==> src/rtl/player_action_sequencer.sv <==
// Sequences one player action: collects input beats, reads the player record, issues the datapath
// command and optionally writes the record back. D fields sit at the LSBs; Action 0..4 = Login, Level_Up, Battle, Use_Skill, Check_Inactive.
module player_action_sequencer #(
  parameter int unsigned       ADDR_W    = 17,
  parameter int unsigned       DATA_W    = 96,
  parameter logic [ADDR_W-1:0] BASE_ADDR = 17'h10000
) (
  input  logic              clk,
  input  logic              rst,
  input  logic              sel_action_valid,
  input  logic              type_valid,
  input  logic              mode_valid,
  input  logic              date_valid,
  input  logic              player_no_valid,
  input  logic              attr_valid,
  input  logic [143:0]      D,
  output logic              ar_valid,
  output logic [ADDR_W-1:0] ar_addr,
  input  logic              ar_ready,
  input  logic              r_valid,
  input  logic [DATA_W-1:0] r_data,
  output logic              r_ready,
  output logic              wr_valid,
  output logic [ADDR_W-1:0] wr_addr,
  output logic [DATA_W-1:0] wr_data,
  input  logic              wr_ready,
  input  logic              b_valid,
  output logic              cmd_valid,
  output logic [2:0]        cmd_act,
  output logic [1:0]        cmd_type,
  output logic [1:0]        cmd_mode,
  output logic [8:0]        cmd_date,
  output logic [63:0]       cmd_attr,
  output logic [88:0]       cmd_info,
  input  logic              dp_done,
  input  logic [88:0]       dp_info,
  input  logic [2:0]        dp_warn,
  input  logic              dp_wb,
  output logic              out_valid,
  output logic [2:0]        warn_msg,
  output logic              complete
);

  typedef enum logic [3:0] {
    S_IDLE, S_COLLECT, S_RD_ADDR, S_RD_DATA, S_EXEC, S_WAIT_DP, S_WR_REQ, S_WR_RESP, S_DONE
  } state_e;

  typedef enum logic [2:0] {E_TYPE, E_MODE, E_DATE, E_PNO, E_ATTR} beat_e;

  localparam logic [2:0] ACT_LEVEL_UP  = 3'd1;
  localparam logic [2:0] ACT_BATTLE    = 3'd2;
  localparam logic [2:0] ACT_USE_SKILL = 3'd3;

  state_e            state_q, state_d;
  beat_e             exp_q, exp_d;
  logic [2:0]        attr_cnt_q, attr_cnt_d;
  logic [2:0]        act_q, act_d;
  logic [1:0]        type_q, type_d;
  logic [1:0]        mode_q, mode_d;
  logic [8:0]        date_q, date_d;
  logic [7:0]        pno_q, pno_d;
  logic [15:0]       attr_q [4];
  logic [15:0]       attr_d [4];
  logic [88:0]       info_q, info_d;
  logic [88:0]       wb_info_q, wb_info_d;
  logic [2:0]        warn_q, warn_d;
  logic [2:0]        n_attr;
  logic [ADDR_W-1:0] rec_addr;
  logic              unused_ok;

  assign unused_ok = ^{D[143:16], r_data[DATA_W-1:89]};
  assign n_attr    = (act_q == ACT_BATTLE) ? 3'd3 : (act_q == ACT_USE_SKILL) ? 3'd4 : 3'd0;
  assign rec_addr  = BASE_ADDR + ADDR_W'({pno_q, 4'b0000});

  always_ff @(posedge clk) begin
    if (rst) begin
      state_q    <= S_IDLE;
      exp_q      <= E_DATE;
      attr_cnt_q <= '0;
      act_q      <= '0;
      type_q     <= '0;
      mode_q     <= '0;
      date_q     <= '0;
      pno_q      <= '0;
      attr_q     <= '{default: '0};
      info_q     <= '0;
      wb_info_q  <= '0;
      warn_q     <= '0;
    end else begin
      state_q    <= state_d;
      exp_q      <= exp_d;
      attr_cnt_q <= attr_cnt_d;
      act_q      <= act_d;
      type_q     <= type_d;
      mode_q     <= mode_d;
      date_q     <= date_d;
      pno_q      <= pno_d;
      attr_q     <= attr_d;
      info_q     <= info_d;
      wb_info_q  <= wb_info_d;
      warn_q     <= warn_d;
    end
  end

  always_comb begin
    state_d    = state_q;
    exp_d      = exp_q;
    attr_cnt_d = attr_cnt_q;
    act_d      = act_q;
    type_d     = type_q;
    mode_d     = mode_q;
    date_d     = date_q;
    pno_d      = pno_q;
    attr_d     = attr_q;
    info_d     = info_q;
    wb_info_d  = wb_info_q;
    warn_d     = warn_q;
    unique case (state_q)
      S_IDLE: begin
        // A new action clears every field so unused beats read back as zero.
        if (sel_action_valid) begin
          act_d      = D[2:0];
          type_d     = '0;
          mode_d     = '0;
          date_d     = '0;
          pno_d      = '0;
          attr_d     = '{default: '0};
          attr_cnt_d = '0;
          exp_d      = (D[2:0] == ACT_LEVEL_UP) ? E_TYPE : E_DATE;
          state_d    = S_COLLECT;
        end
      end
      S_COLLECT: begin
        unique case (exp_q)
          E_TYPE: if (type_valid) begin
            type_d = D[1:0];
            exp_d  = E_MODE;
          end
          E_MODE: if (mode_valid) begin
            mode_d = D[1:0];
            exp_d  = E_DATE;
          end
          E_DATE: if (date_valid) begin
            date_d = D[8:0];
            exp_d  = E_PNO;
          end
          E_PNO: if (player_no_valid) begin
            pno_d = D[7:0];
            if (n_attr == 3'd0) state_d = S_RD_ADDR;
            else                exp_d   = E_ATTR;
          end
          E_ATTR: if (attr_valid) begin
            attr_d[attr_cnt_q[1:0]] = D[15:0];
            attr_cnt_d              = attr_cnt_q + 3'd1;
            if (attr_cnt_q + 3'd1 == n_attr) state_d = S_RD_ADDR;
          end
          default: ;
        endcase
      end
      S_RD_ADDR: if (ar_ready) state_d = S_RD_DATA;
      S_RD_DATA: if (r_valid) begin
        info_d  = r_data[88:0];
        state_d = S_EXEC;
      end
      S_EXEC: state_d = S_WAIT_DP;
      S_WAIT_DP: if (dp_done) begin
        warn_d    = dp_warn;
        wb_info_d = dp_info;
        state_d   = (dp_wb && dp_warn == 3'd0) ? S_WR_REQ : S_DONE;
      end
      // A response arriving with the write acceptance skips the response wait.
      S_WR_REQ:  if (wr_ready) state_d = b_valid ? S_DONE : S_WR_RESP;
      S_WR_RESP: if (b_valid) state_d = S_DONE;
      S_DONE:    state_d = S_IDLE;
      default:   state_d = S_IDLE;
    endcase
  end

  always_comb begin
    ar_valid  = 1'b0;
    ar_addr   = '0;
    r_ready   = 1'b0;
    wr_valid  = 1'b0;
    wr_addr   = '0;
    wr_data   = '0;
    cmd_valid = 1'b0;
    out_valid = 1'b0;
    warn_msg  = '0;
    complete  = 1'b0;
    unique case (state_q)
      S_RD_ADDR: begin
        ar_valid = 1'b1;
        ar_addr  = rec_addr;
      end
      S_RD_DATA: r_ready = 1'b1;
      S_EXEC:    cmd_valid = 1'b1;
      S_WR_REQ: begin
        wr_valid = 1'b1;
        wr_addr  = rec_addr;
        wr_data  = DATA_W'(wb_info_q);
      end
      S_DONE: begin
        out_valid = 1'b1;
        warn_msg  = warn_q;
        complete  = (warn_q == 3'd0);
      end
      default: ;
    endcase
  end

  assign cmd_act  = act_q;
  assign cmd_type = type_q;
  assign cmd_mode = mode_q;
  assign cmd_date = date_q;
  assign cmd_info = info_q;

  for (genvar gi = 0; gi < 4; gi++) begin : g_attr
    assign cmd_attr[16*gi +: 16] = attr_q[gi];
  end

endmodule

==> config.mk <==
export PLATFORM = asap7
export DESIGN_NAME = player_action_sequencer
export DESIGN_NICKNAME = d
export VERILOG_FILES = /design/src/rtl/player_action_sequencer.sv
export SDC_FILE = /design/constraint.sdc
export NUM_CORES = 1
export LEC_CHECK = 0
export BUFFER_PORTS_ARGS = -buffer_cell BUFx2_ASAP7_75t_R
export CORE_ASPECT_RATIO = 0.6
export CORE_MARGIN = 1.2
export CORE_UTILIZATION = 50
export CORNER = WC
export DETAILED_ROUTE_END_ITERATION = 16
export PLACE_DENSITY_LB_ADDON = 0.25
export SLEW_MARGIN = 20
export SYNTH_ARGS = -nofsm -noshare
export SYNTH_HDL_FRONTEND = slang
export SYNTH_SLANG_ARGS = --single-unit
==> constraint.sdc <==
# times in ps, capacitances in fF
create_clock -name clk -period 610 [get_ports clk]
set_input_delay 30.5 -clock clk [delete_from_list [all_inputs] [get_ports clk]]
set_output_delay 30.5 -clock clk [all_outputs]
set_load 1 [all_outputs]
# Yosys cells after proc, flatten, opt, wreduce, memory -nomap -nowiden
# Index checks and enable logic that the tools add are counted.
[op_classes]
n_addsub = 2
mul = 0
n_div = 0
order_cmp = 2
eq_ne = 42
shift = 0
n_mux = 61
n_bitwise = 1
reduce_logical = 18
[ops]
columns = ["op", "n"]
rows = [
  ["2-to-1 mux 64 bit", 3],
  ["case mux 64 bit (2 select lines)", 1],
  ["2-to-1 mux 89 bit", 1],
  ["bitwise mux 64 bit", 1],
  ["2-to-1 mux 4 bit", 12],
  ["2-to-1 mux 3 bit", 12],
  ["2-to-1 mux 17 bit", 2],
  ["demux 16 bit (select 2 bit)", 1],
  ["case mux 4 bit (8 select lines)", 1],
  ["2-to-1 mux 9 bit", 3],
  ["2-to-1 mux 8 bit", 3],
  ["!= test 2 bit, second input constant", 12],
  ["!= test 3 bit, second input constant", 8],
  ["AND reduction 4 bit", 5],
  ["case mux 9 bit (2 select lines)", 1],
  ["adder 17 x 12 -> 17 bit, first input constant", 1],
  ["== test 4 x 3 -> 1 bit, second input constant", 4],
  ["2-to-1 mux 16 bit", 1],
  ["case mux 8 bit (2 select lines)", 1],
  ["== test 3 x 2 -> 1 bit, second input constant", 4],
  ["zero test 3 bit", 4],
  ["2-to-1 mux 2 bit", 6],
  ["case mux 3 bit (2 select lines)", 2],
  ["case mux 3 bit (4 select lines)", 1],
  ["other kinds (22)", 36],
]
[totals]
register_bits = 279
latchBits = 0
ram_bits = 0
romBits = 0
in_bits = 346
output_inout_bits = 308
word_cells = 141
mem_count = 0

# Logic depth before layout (Yosys ltp)
# Gate-level depths: netlist (run 1).
[depth]
ltp_word = 9
mapped_depth = 10
ltp_nobuf = 6

# Worst setup path after synthesis (run 1)
# No wires, ideal clock.
[synth_timing]
path_type = "flip-flop to flip-flop"
startpoint = "register state_q[3]"
endpoint = "register attr_q (netlist bit cmd_attr[54])"
setup_time_ps = 29.9
t_arrival_ps = 452.4
required_ps = 580.1
path_slack_ps = 127.7
path_stages_with_launch = 10
path_buffers = 3
synth_period_minus_slack_ps = 482.3
cell_sequence = "DFFHQNx1 -> AND2x2 -> AND3x1 -> BUFx4f -> AO32x1 -> BUFx3 -> AND2x2 -> BUFx3 -> OR3x1 -> AOI21x1"
[synth_via]
elab_chain_cells = 3
word_cells_on_any_way = 8
cone_classes = "eq/ne (4); mux (1); reduce/logical (3)"
[synth_lines]
columns = ["item", "line", "text"]
rows = [
  ["from (decl)", "54", "state_e state_q, state_d;"],
  ["from (signal assigned)", "90", "state_q <= state_d;"],
  ["== test 4 x 1 -> 1 bit or zero test 4 bit (tied branches)", "118", "unique case (state_q)"],
  ["!= test 2 bit (no line) or nonzero test 2 bit (tied branches)", "n/a", ""],
  ["AND reduction 4 bit (no line)", "n/a", ""],
  ["to (signal assigned)", "98", "attr_q <= attr_d;"],
  ["to (decl)", "62", "logic [15:0] attr_q [4];"],
]
# Several ways; a longest one is shown, not always the timed one.
# A chain may end at the register's enable or synchronous reset.

# Worst setup path after layout (run 1)
[layout_timing]
startpoint = "register state_q[0]"
endpoint = "register attr_q (netlist bit cmd_attr[46])"
# Same word-level chain as after synthesis.

==> results.ini, run 1 <==
[status]
status=completed

[run]
maxCapViolations=0

[drt]
ant_nets=0
via_per_inst=6.919
dr_wl_m4_um=830
via_count=16800
firstDrtPassIters=4
dr.first_iter.drc_count=421
route.m3.wl_mm=2.606
finalWirelength_mm=5.747
m2_length_mm=1.960
detail_route.wl_per_cell_um=2.367
route.detailed.drc=0

[cells_and_area]
fin_nets=2623
final_cell_mix=BUFx2 (926), DFFHQNx1 (279), INVx1 (192)
layout_commonest_cell=BUFx2
instances_no_fill=2428
synthToLayoutAreaGrowth_pct=29.80
n_antenna_cell=0
fin_util=0.6585
drive_gt1_frac=0.5365

[timing]
hold_ws_ps=4.044
setup_violations=0
report.final.slew_viol_count=0
tightest_slew_ps=246.8
slew_headroom=0.2288
grt_setup_unrepaired=false
finClkSkew_ps=13.41
post-route-period-util=0.9623
hold_violations=0
tns_ps=0
fmax_mhz=1704
final.min_clock_period_ps=587.0

[synth]
ys_types=37
ys_seq_area_frac=0.4179
avgSynthCellArea_sq_um=0.1203
syn_inst=1619
synth-main-ff-cell=DFFHQNx1
synth_area_sq_um=194.7
synth_async_sr_flop_share=0
yosysWarnings=1
ys_ff_latch=279

[grt]
grt_overflow_total=0
grt_pass1_wl_mm=8.540
grt_max_degree=92
grt_pass1_vias=15610
grt_usage=0.1340

[floorplanning]
die_h_um=17.69
initial_core_util=0.5074
coreArea_sq_um=383.7
die_w_um=27.88
rows=56
dieArea_sq_um=493.0
io_pins=654

[clock_network]
cts_tree=built
insertion_delay_ps=125
clk_path_buf_depth=3
clkTransAtPathRegs_ps=28
cts_buffers=16
root_buffer=BUFx8
clock-sinks=279
htreeDepth=1

[pwr]
leakage_nw=3639
combPwrFrac=0.265
power.switching_mw=0.3388
power_density_nw_per_um2=4570
seq_power_share=0.439
p_int_mw=0.8124
p_sw_frac=0.2934
power_frac_clock=0.296
power_mw=1.155
peakVddDrop_mv=2.079

[setup_path]
cp.required_ps=722
worst_setup_path_end_kind=register
crit_path_start_kind=register
path_max_fanout=27
cp_data_arrival_time_ps=699
path_class=reg2reg

[placed_design]
dp_cells=1978
dp_hpwl_mm=3.873
gp_congestion=0.5777
portBuffers=495

[min_path]
hold_class=in2reg

-- timing repair --
action | in CTS | in global routing
resized for setup | 2 | 3
hold endpoints to repair | 263 | 21
setup buffers | 0 | 0
hold buffers | 402 | 18
endpoints found under the setup margin | 11 | 94
-- cell families after synthesis --
family / after synthesis / synth area share
buffers and inverters: 525 / 0.1708
and+or+nand+nor: 424 / 0.1945
AOI/OAI and AO/OA: 388 / 0.2149
DFF: 279 / 0.4179
xor gates and xnor gates: 2 / 0.001722
other: 1 / 0.0002247
-- critical path, stage by stage, from the launching register on --
cell and delay [ps]:
DFFHQNx1 129, INVx3 49, AND3x1 58, BUFx6f 51, AND3x1 82, AO21x1 98
NOR2x1 36, AO21x1 39, BUFx2 29
-- layer usage --
metal / vias to the layer above / share of wire / global-route usage
M2: 8664 / 0.34 / 0.2898
M7: - / 0 / 0
M3: 1392 / 0.45 / 0.2586
M1: 6356 / - / -
M5: 2 / 0.061 / 0.04420
M4: 386 / 0.14 / 0.06560
M6: 0 / 0 / 0
-- through the flow --
step | setup WS [ps] | instance area [sq um]
final | 23.03 | 252.7
after global routing | 4.979 | 252.7
after CTS | 1.193 | 250.9
after detailed placement | 66.07 | 214.2
after global placement | 71.34 | 214.2
after floorplan | 127.7 | 195.7
-- synth_stat cells, types with 3 or more instances --
library cell | number | share of area
AND3x1 | 35 | 0.016
OA211x2 | 187 | 0.11
NOR2x1 | 138 | 0.062
OR4x1 | 11 | 0.0058
BUFx2 | 313 | 0.12
BUFx6f | 6 | 0.0045
BUFx3 | 7 | 0.0031
DFFHQNx1 | 279 | 0.42
INVx1 | 194 | 0.044
AO21x1 | 124 | 0.056
AND4x1 | 7 | 0.0037
NAND2x1 | 147 | 0.066
OR3x1 | 44 | 0.020
OR5x1 | 3 | 0.0018
OA21x2 | 20 | 0.010
OAI21x1 | 3 | 0.0018
AND2x2 | 34 | 0.015
OAI22x1 | 12 | 0.0090
AOI21x1 | 37 | 0.022
-- layout make-up --
| type | instances | area [sq um] |
|---|---|---|
| sequential | 279 | 81.36 |
| clock inverter | 3 | 0.5249 |
| fill | 1851 | 131.0 |
| multi-input combinational | 814 | 80.06 |
| clock buffer | 25 | 6.853 |
| inverter | 197 | 8.792 |
| tie | 23 | 1.006 |
| timing repair buffer | 946 | 70.01 |
| tap | 141 | 4.112 |
-- registers in the layout, summed over array words and instances, names as in the netlist --
register	flops
state_q	4
warn_q	3
cmd_attr	64
cmd_act	3
cmd_type	2
wb_info_q	89
cmd_mode	2
exp_q	3
cmd_info	89
pno_q	8
cmd_date	9
attr_cnt_q	3
-- power by group through the flow --
stage	clock [mW]	sequential (mW)	combinational (mW)
floorplan	0	0.514	0.247
global placement	0	0.522	0.263
detailed placement	0	0.522	0.264
CTS	0.342	0.507	0.299
global route	0.356	0.509	0.320
finish	0.342	0.507	0.306
-- worst paths after layout --
kind                                  start      endpoint  slack (ps)  depth (start not counted)
worst max register to register   state_q[0]  cmd_attr[46]          23                          8
worst min-delay path                r_valid  cmd_info[22]           4                          3
worst max-delay path             state_q[0]  cmd_attr[46]          23                          8
worst min register to register  cmd_attr[9]   cmd_attr[9]          79                          1
Note: power is estimated with default switching activity, not from simulation.
==> run 2, diff against run 1 <==
Settings changed: ABC_AREA set to 1, CORE_ASPECT_RATIO 0.6 to not set.
==> run 2 against run 1 <==
  * Worst setup slack gained 13 ps
  * Critical path type is now reg2out
  * Combinational power up 25%
  * Critical path depth down 1
  * Non-clock buffer count increased by 194
  * Core utilization increased by 2.9 points
  * Clock power is 2% higher
  * Wire length grew 5.2%
  * Fmax grew 2.2%
  * Largest cell class is now multi-input gates
  * Worst hold slack better by 2.2 ps
  * First-iteration DRC count decreased by 0.48%
  * Flip-flop and latch count is the same
  * Total power rose by 6.3%
==> results.ini, run 2 <==
[status]
status=completed

[synth]
ys_seq_area_frac=0.3989  ; -0.01894
yosys.cell_count.top_type=DFFHQNx1
ys_ff_latch=279  ; unchanged
yosysWarnings=1  ; unchanged
synth.area.top_cells=DFFHQNx1 (40%), OA211x2 (10%), NAND2x1 (9.3%)
ys_types=33  ; -11%
synth-main-ff-cell=DFFHQNx1
synth_top_area_frac=0.3989  ; -0.01894
synth_top_cell_by_area=DFFHQNx1
avgSynthCellArea_sq_um=0.1214  ; +0.94%
syn_inst=1680  ; +3.8%
synth_async_sr_flop_share=0  ; unchanged
synth_area_sq_um=203.9  ; +4.7%
ys_top_cells_by_count=DFFHQNx1 (279), BUFx2 (259), NAND2x1 (216)

[drt]
dr.first_iter.drc_count=419  ; -0.48%
ant_nets=0  ; unchanged
via_count=18032  ; +7.3%
detail_route.wl_per_cell_um=2.204  ; -6.9%
finalWirelength_mm=6.046  ; +5.2%
via_per_inst=6.574  ; -5.0%
route.detailed.drc=0  ; unchanged
firstDrtPassIters=4  ; unchanged

[grt]
grt_max_degree=87  ; -5.4%
grt_pass1_wl_mm=8.763  ; +2.6%
grt_pass1_vias=16455  ; +5.4%
grt_usage=0.1335  ; -0.0004870
grt_overflow_total=0  ; unchanged

[clock_network]
clkTransAtPathRegs_ps=22  ; -6 ps
clock-sinks=279  ; unchanged
clk_path_buf_depth=3  ; unchanged
cts_buffers=36  ; +20
insertion_delay_ps=143  ; +18 ps
cts_tree=built
htreeDepth=2  ; +1
root_buffer=BUFx4

[timing]
post-route-period-util=0.9416  ; -0.02064
final.min_clock_period_ps=574.4  ; -12.59 ps
worst_slack_ps=35.62  ; +12.59 ps
slew_headroom=0.2657  ; +0.03692
report.final.slew_viol_count=0  ; unchanged
fmax_mhz=1741  ; +2.2%
finClkSkew_ps=10.45  ; -2.955 ps
tightest_slew_ps=235.0  ; -11.81 ps
tns_ps=0  ; unchanged
grt_setup_unrepaired=false
hold_violations=0  ; unchanged
setup_violations=0  ; unchanged

[cells_and_area]
fin_nets=2917  ; +11%
drive_gt1_frac=0.6158  ; +0.07929
synthToLayoutAreaGrowth_pct=35.70
nFillCells=1803  ; -2.6%
n_antenna_cell=0  ; unchanged
final_cell_mix=BUFx2 (1,136), DFFHQNx1 (277), NAND2x1 (215)
layout_commonest_cell=BUFx2

[min_path]
holdCritStartpoint=dp_wb
whs_path_depth=6  ; +3
hold_class=in2reg
hold_end=state_q[2]

[pwr]
power_density_nw_per_um2=4434  ; -3.0%
peakVddDrop_mv=2.553  ; +23%
leakage_nw=4277  ; +18%

[floorplanning]
dieArea_sq_um=510.6  ; +3.6%
die_w_um=22.60  ; -19%
io_pins=654  ; unchanged
die_h_um=22.60  ; +28%
rows=74  ; +32%
coreArea_sq_um=402.4  ; +4.9%
initial_core_util=0.5068  ; -0.0005945

[setup_path]
timing.rr.start=state_q[0]
path_class=reg2out
reg2reg_to=cmd_attr[59]
cp_data_arrival_time_ps=544  ; -156 ps
path_max_fanout=20  ; -26%
worst_setup_path_end_kind=output port
crit_path_start_kind=register
r2r_cells=11  ; +3
r2r_slack_ps=50  ; +27 ps
cp.required_ps=580  ; -143 ps

[placed_design]
gp_congestion=0.5666  ; -1.9%
dp_hpwl_mm=3.731  ; -3.7%
pre_cts_ws_ps=73.22  ; +7.152 ps
portBuffers=495  ; unchanged

[run]
maxCapViolations=0  ; unchanged

[run 2: changes by cell type after synthesis, sizes merged, moves of 14 or more]
cell,change
BUF,-18
NAND2,+77
AND2,+32
NAND3,+16
AOI21,-14
OR3,-25
AO21,-106
OA21,+95
NOR2,-14
OAI21,+22
INV,+22
[run 2: area by class of cell]
| cell class | count | area (sq um) | area share |
|---|---|---|---|
| repair buffers | 1140 | 83.85 | 0.3030 |
| inverters | 219 | 9.798 | 0.03540 |
| repair inverters | 1 | 0.05832 | 0.0002107 |
| tie cells | 23 | 1.006 | 0.003635 |
| well taps | 148 | 4.316 | 0.01559 |
| multi-input cells | 871 | 87.89 | 0.3176 |
| flip-flops and latches | 279 | 81.39 | 0.2941 |
| clock buffers | 58 | 8.165 | 0.02950 |
| clock inverters | 4 | 0.2916 | 0.001054 |
[run 2: power breakdown]
group	internal (mW)	switching (mW)	leakage, nW
Sequential	0.477	0.0195	706
Clock	0.191	0.156	150
Combinational	0.159	0.219	3420
[run 2: worst max-delay path by stage]
stage,slack [ps],from,cells after the start,end
final,36,state_q[1],7,wr_data[69]
after global routing,8,state_q[1],7,wr_data[74]
after CTS,5,state_q[0],6,wr_data[74]
after detailed placement,73,state_q[1],8,cmd_attr[24]
after global placement,80,state_q[1],8,cmd_attr[21]
after floorplan,144,state_q[1],8,cmd_attr[0]
[run 2: per-stage QoR]
stage	power, mW	hold WS (ps)	std cells	utilization	cell area [sq um]
global placement	0.8296	76.16	2064	0.5545	223.1
CTS	1.202	-68.37	2554	0.6533	262.9
detailed placement	0.8330	76.84	2064	0.5545	223.1
floorplan	0.8231	69.79	1702	-	204.9
finish	1.227	6.223	2743	0.6877	276.8
global route	1.263	0.4471	2743	0.6877	276.8
[run 2: kinds of logic after synthesis]
kind of cell,count (synthesis),share of synthesized area
AOI/OAI and AO/OA,366,0.1990
buffers and inverters,529,0.1705
DFF,279,0.3989
other,1,0.0002145
and+or+nand+nor,505,0.2313
[run 2: metal layers]
layer / vias up / GRT usage / routed length, um
M1: 6943 / - / -
M2: 9247 / 0.2717 / 1946
M3: 1485 / 0.2654 / 2884
M4: 357 / 0.07015 / 882
M5: 0 / 0.04743 / 333
M6: 0 / 0 / 0
M7: - / 0 / 0
[run 2: critical path: stages (launching register included)]
cell	delay [ps]
DFFHQNx2	114
INVx3	30
NAND2x2	39
NOR2x2	38
INVx5	40
BUFx6f	56
NOR2x1	31
BUFx2	38
[run 2: what timing repair did]
item / in CTS / in global routing
hold buffers: 426 / 184
endpoints found under the hold margin: 266 / 130
gates cloned: 1 / 0
pin swaps: 0 / 1
endpoints found under the setup margin: 65 / 77
gates resized for setup: 4 / 2
setup buffers: 1 / 5
==> run 3, diff against run 2 <==
Settings changed: PLACE_DENSITY_LB_ADDON 0.25 to 0.15.
==> run 3 against run 2 <==
  * Wire length down 4.0%
  * Cell area hardly changed
  * Sequential share of layout area about the same
  * Flip-flop and latch count unchanged
  * Count of clock-buffer cells in the layout up 3
  * First-iteration DRC count grew 1.2%
  * Global-route usage is 0.81 points lower
  * Combinational power about the same
==> results.ini, run 3 (same netlist as run 2, synthesis figures left out) <==
[setup_path]
crit_chain=INVx3 > NAND2x2 > NOR2x2 > INVx5 > BUFx6f > NOR2x1 > BUFx2
cp.required_ps=580  ; about the same
timing.rr.start=state_q[1]
crit_start=state_q[1]
slowest_stage=DFFHQNx2
slowest_delay_ps=114  ; about the same
cpLargestDelayFamily=buffers and inverters
path_buf_inv=4  ; unchanged
worst_setup_path_end_kind=output port
path_max_fanout=20  ; unchanged
crit_path_start_kind=register
path_class=reg2out
cp_data_arrival_time_ps=531  ; -13 ps

[timing]
fmax_mhz=1783  ; +2.4%
tns_ps=0  ; unchanged
worst_slack_ps=48.99  ; +13.37 ps
tightest_slew_ps=235.4  ; +0.4679 ps
final.min_clock_period_ps=561.0  ; -13.37 ps
report.final.slew_viol_count=0  ; unchanged
hold_violations=0  ; unchanged
hold_ws_ps=10.87  ; +4.651 ps
grt_setup_unrepaired=false
finClkSkew_ps=10.56  ; +0.1125 ps
post-route-period-util=0.9197  ; -0.02192
slew_headroom=0.2642  ; -0.001462
setup_violations=0  ; unchanged

[cells_and_area]
drive_gt1_frac=0.6148  ; -0.001039
fin_nets=2911  ; -0.21%
fin_area_sq_um=276.5  ; about the same
layout_commonest_cell=BUFx2
final_cell_mix=BUFx2 (1,133), DFFHQNx1 (277), NAND2x1 (215)
synthToLayoutAreaGrowth_pct=35.59  ; about the same
n_antenna_cell=0  ; unchanged

[run]
maxCapViolations=0  ; unchanged

[drt]
firstDrtPassIters=4  ; unchanged
detail_route.wl_per_cell_um=2.121  ; -3.8%
dr_wl_m4_um=849  ; -3.7%
m2_length_mm=1.909  ; -1.9%
via_per_inst=6.420  ; -2.3%
dr.first_iter.drc_count=424  ; +1.2%
ant_nets=0  ; unchanged
route.m3.wl_mm=2.713  ; -5.9%
route.detailed.drc=0  ; unchanged
finalWirelength_mm=5.804  ; -4.0%
via_count=17566  ; -2.6%

[floorplanning]
initial_core_util=0.5068  ; unchanged
die_h_um=22.60  ; unchanged
rows=74  ; unchanged
die_w_um=22.60  ; unchanged
dieArea_sq_um=510.6  ; unchanged
coreArea_sq_um=402.4  ; unchanged
io_pins=654  ; unchanged

[clock_network]
cts_buffers=37  ; +2.8%
clock-sinks=279  ; unchanged
clkTransAtPathRegs_ps=22  ; about the same
clk_path_buf_depth=3  ; unchanged
htreeDepth=2  ; unchanged
cts_tree=built
insertion_delay_ps=143  ; about the same
root_buffer=BUFx4

[min_path]
holdCritStartpoint=sel_action_valid
hold_class=in2reg

[placed_design]
pre_cts_ws_ps=78.93  ; +5.704 ps
gp_congestion=0.5583  ; -1.5%
dp_hpwl_mm=3.700  ; -0.84%
placed_area_sq_um=222.9  ; -0.11%
portBuffers=495  ; unchanged

[grt]
grt_max_degree=91  ; +4.6%
grt_overflow_total=0  ; unchanged
grt_pass1_wl_mm=8.292  ; -5.4%
grt_usage=0.1254  ; -0.008133
grt_pass1_vias=15971  ; -2.9%

[pwr]
power_mw=1.231  ; +0.32%
power_density_nw_per_um2=4451  ; +0.41%
leakage_nw=4278  ; about the same
peakVddDrop_mv=2.333  ; -8.6%

[status]
status=completed

## run 3: cell types whose count changed in the layout (fill, tap and decap cells not counted), sizes merged
cell / change
BUF: -4
INV: -3
## run 3: per-layer routing
layer  share of wire  vias to the layer above  track usage
M6                 0                        0            0
M2              0.33                     9019       0.2560
M4              0.15                      329      0.07561
M7                 0                        -            0
M5             0.057                        0      0.04916
M1                 -                     6930            -
M3              0.47                     1288       0.2376
## run 3: final cells by class
class                           count  area (sq um)
Multi-Input combinational cell    871         87.89
Clock buffer                       61         8.588
Inverter                          219         9.798
Timing Repair inverter              1       0.05832
Sequential cell                   279         81.39
Clock inverter                      1       0.07290
Tap cell                          148         4.316
Tie cell                           23         1.006
Fill cell                        1896         125.9
Timing Repair Buffer             1133         83.41
## run 3: tightest hold or removal path, delay by kind of cell
family                 cells  cell delay (ps)
AO/OA/AOI/OAI              1               41
buffers and inverters      3               67
AND/OR/NAND/NOR            1               35
## run 3: metrics by stage
step / utilization / std cells
6_report: 0.6871 / 2736
5_1_grt: 0.6871 / 2736
2_1_floorplan: - / 1702
3_3_place_gp: 0.5539 / 2059
4_1_cts: 0.6529 / 2548
3_5_place_dp: 0.5539 / 2059
## run 3: what timing repair did
action                                 CTS  global route
setup endpoints to repair               69            69
pin swaps                                0             1
hold buffers                           426           182
endpoints found under the hold margin  278           135
gates cloned                             0             1
resized for setup                        2             2
setup buffers                            1             5
## run 3: final timing paths
| kind | slack, ps | cells after the start | to |
|---|---|---|---|
| worst min register to register | 76 | 1 | cmd_attr[60] |
| worst min-delay path | 11 | 5 | cmd_act[1] |
| worst max register to register | 61 | 9 | cmd_attr[25] |
| worst max-delay path | 49 | 7 | wr_data[44] |
## run 3: power by group
part | switching [mW] | internal (mW)
Combinational | 0.217 | 0.159
Clock | 0.154 | 0.200
Sequential | 0.0192 | 0.477
Total | 0.390 | 0.836
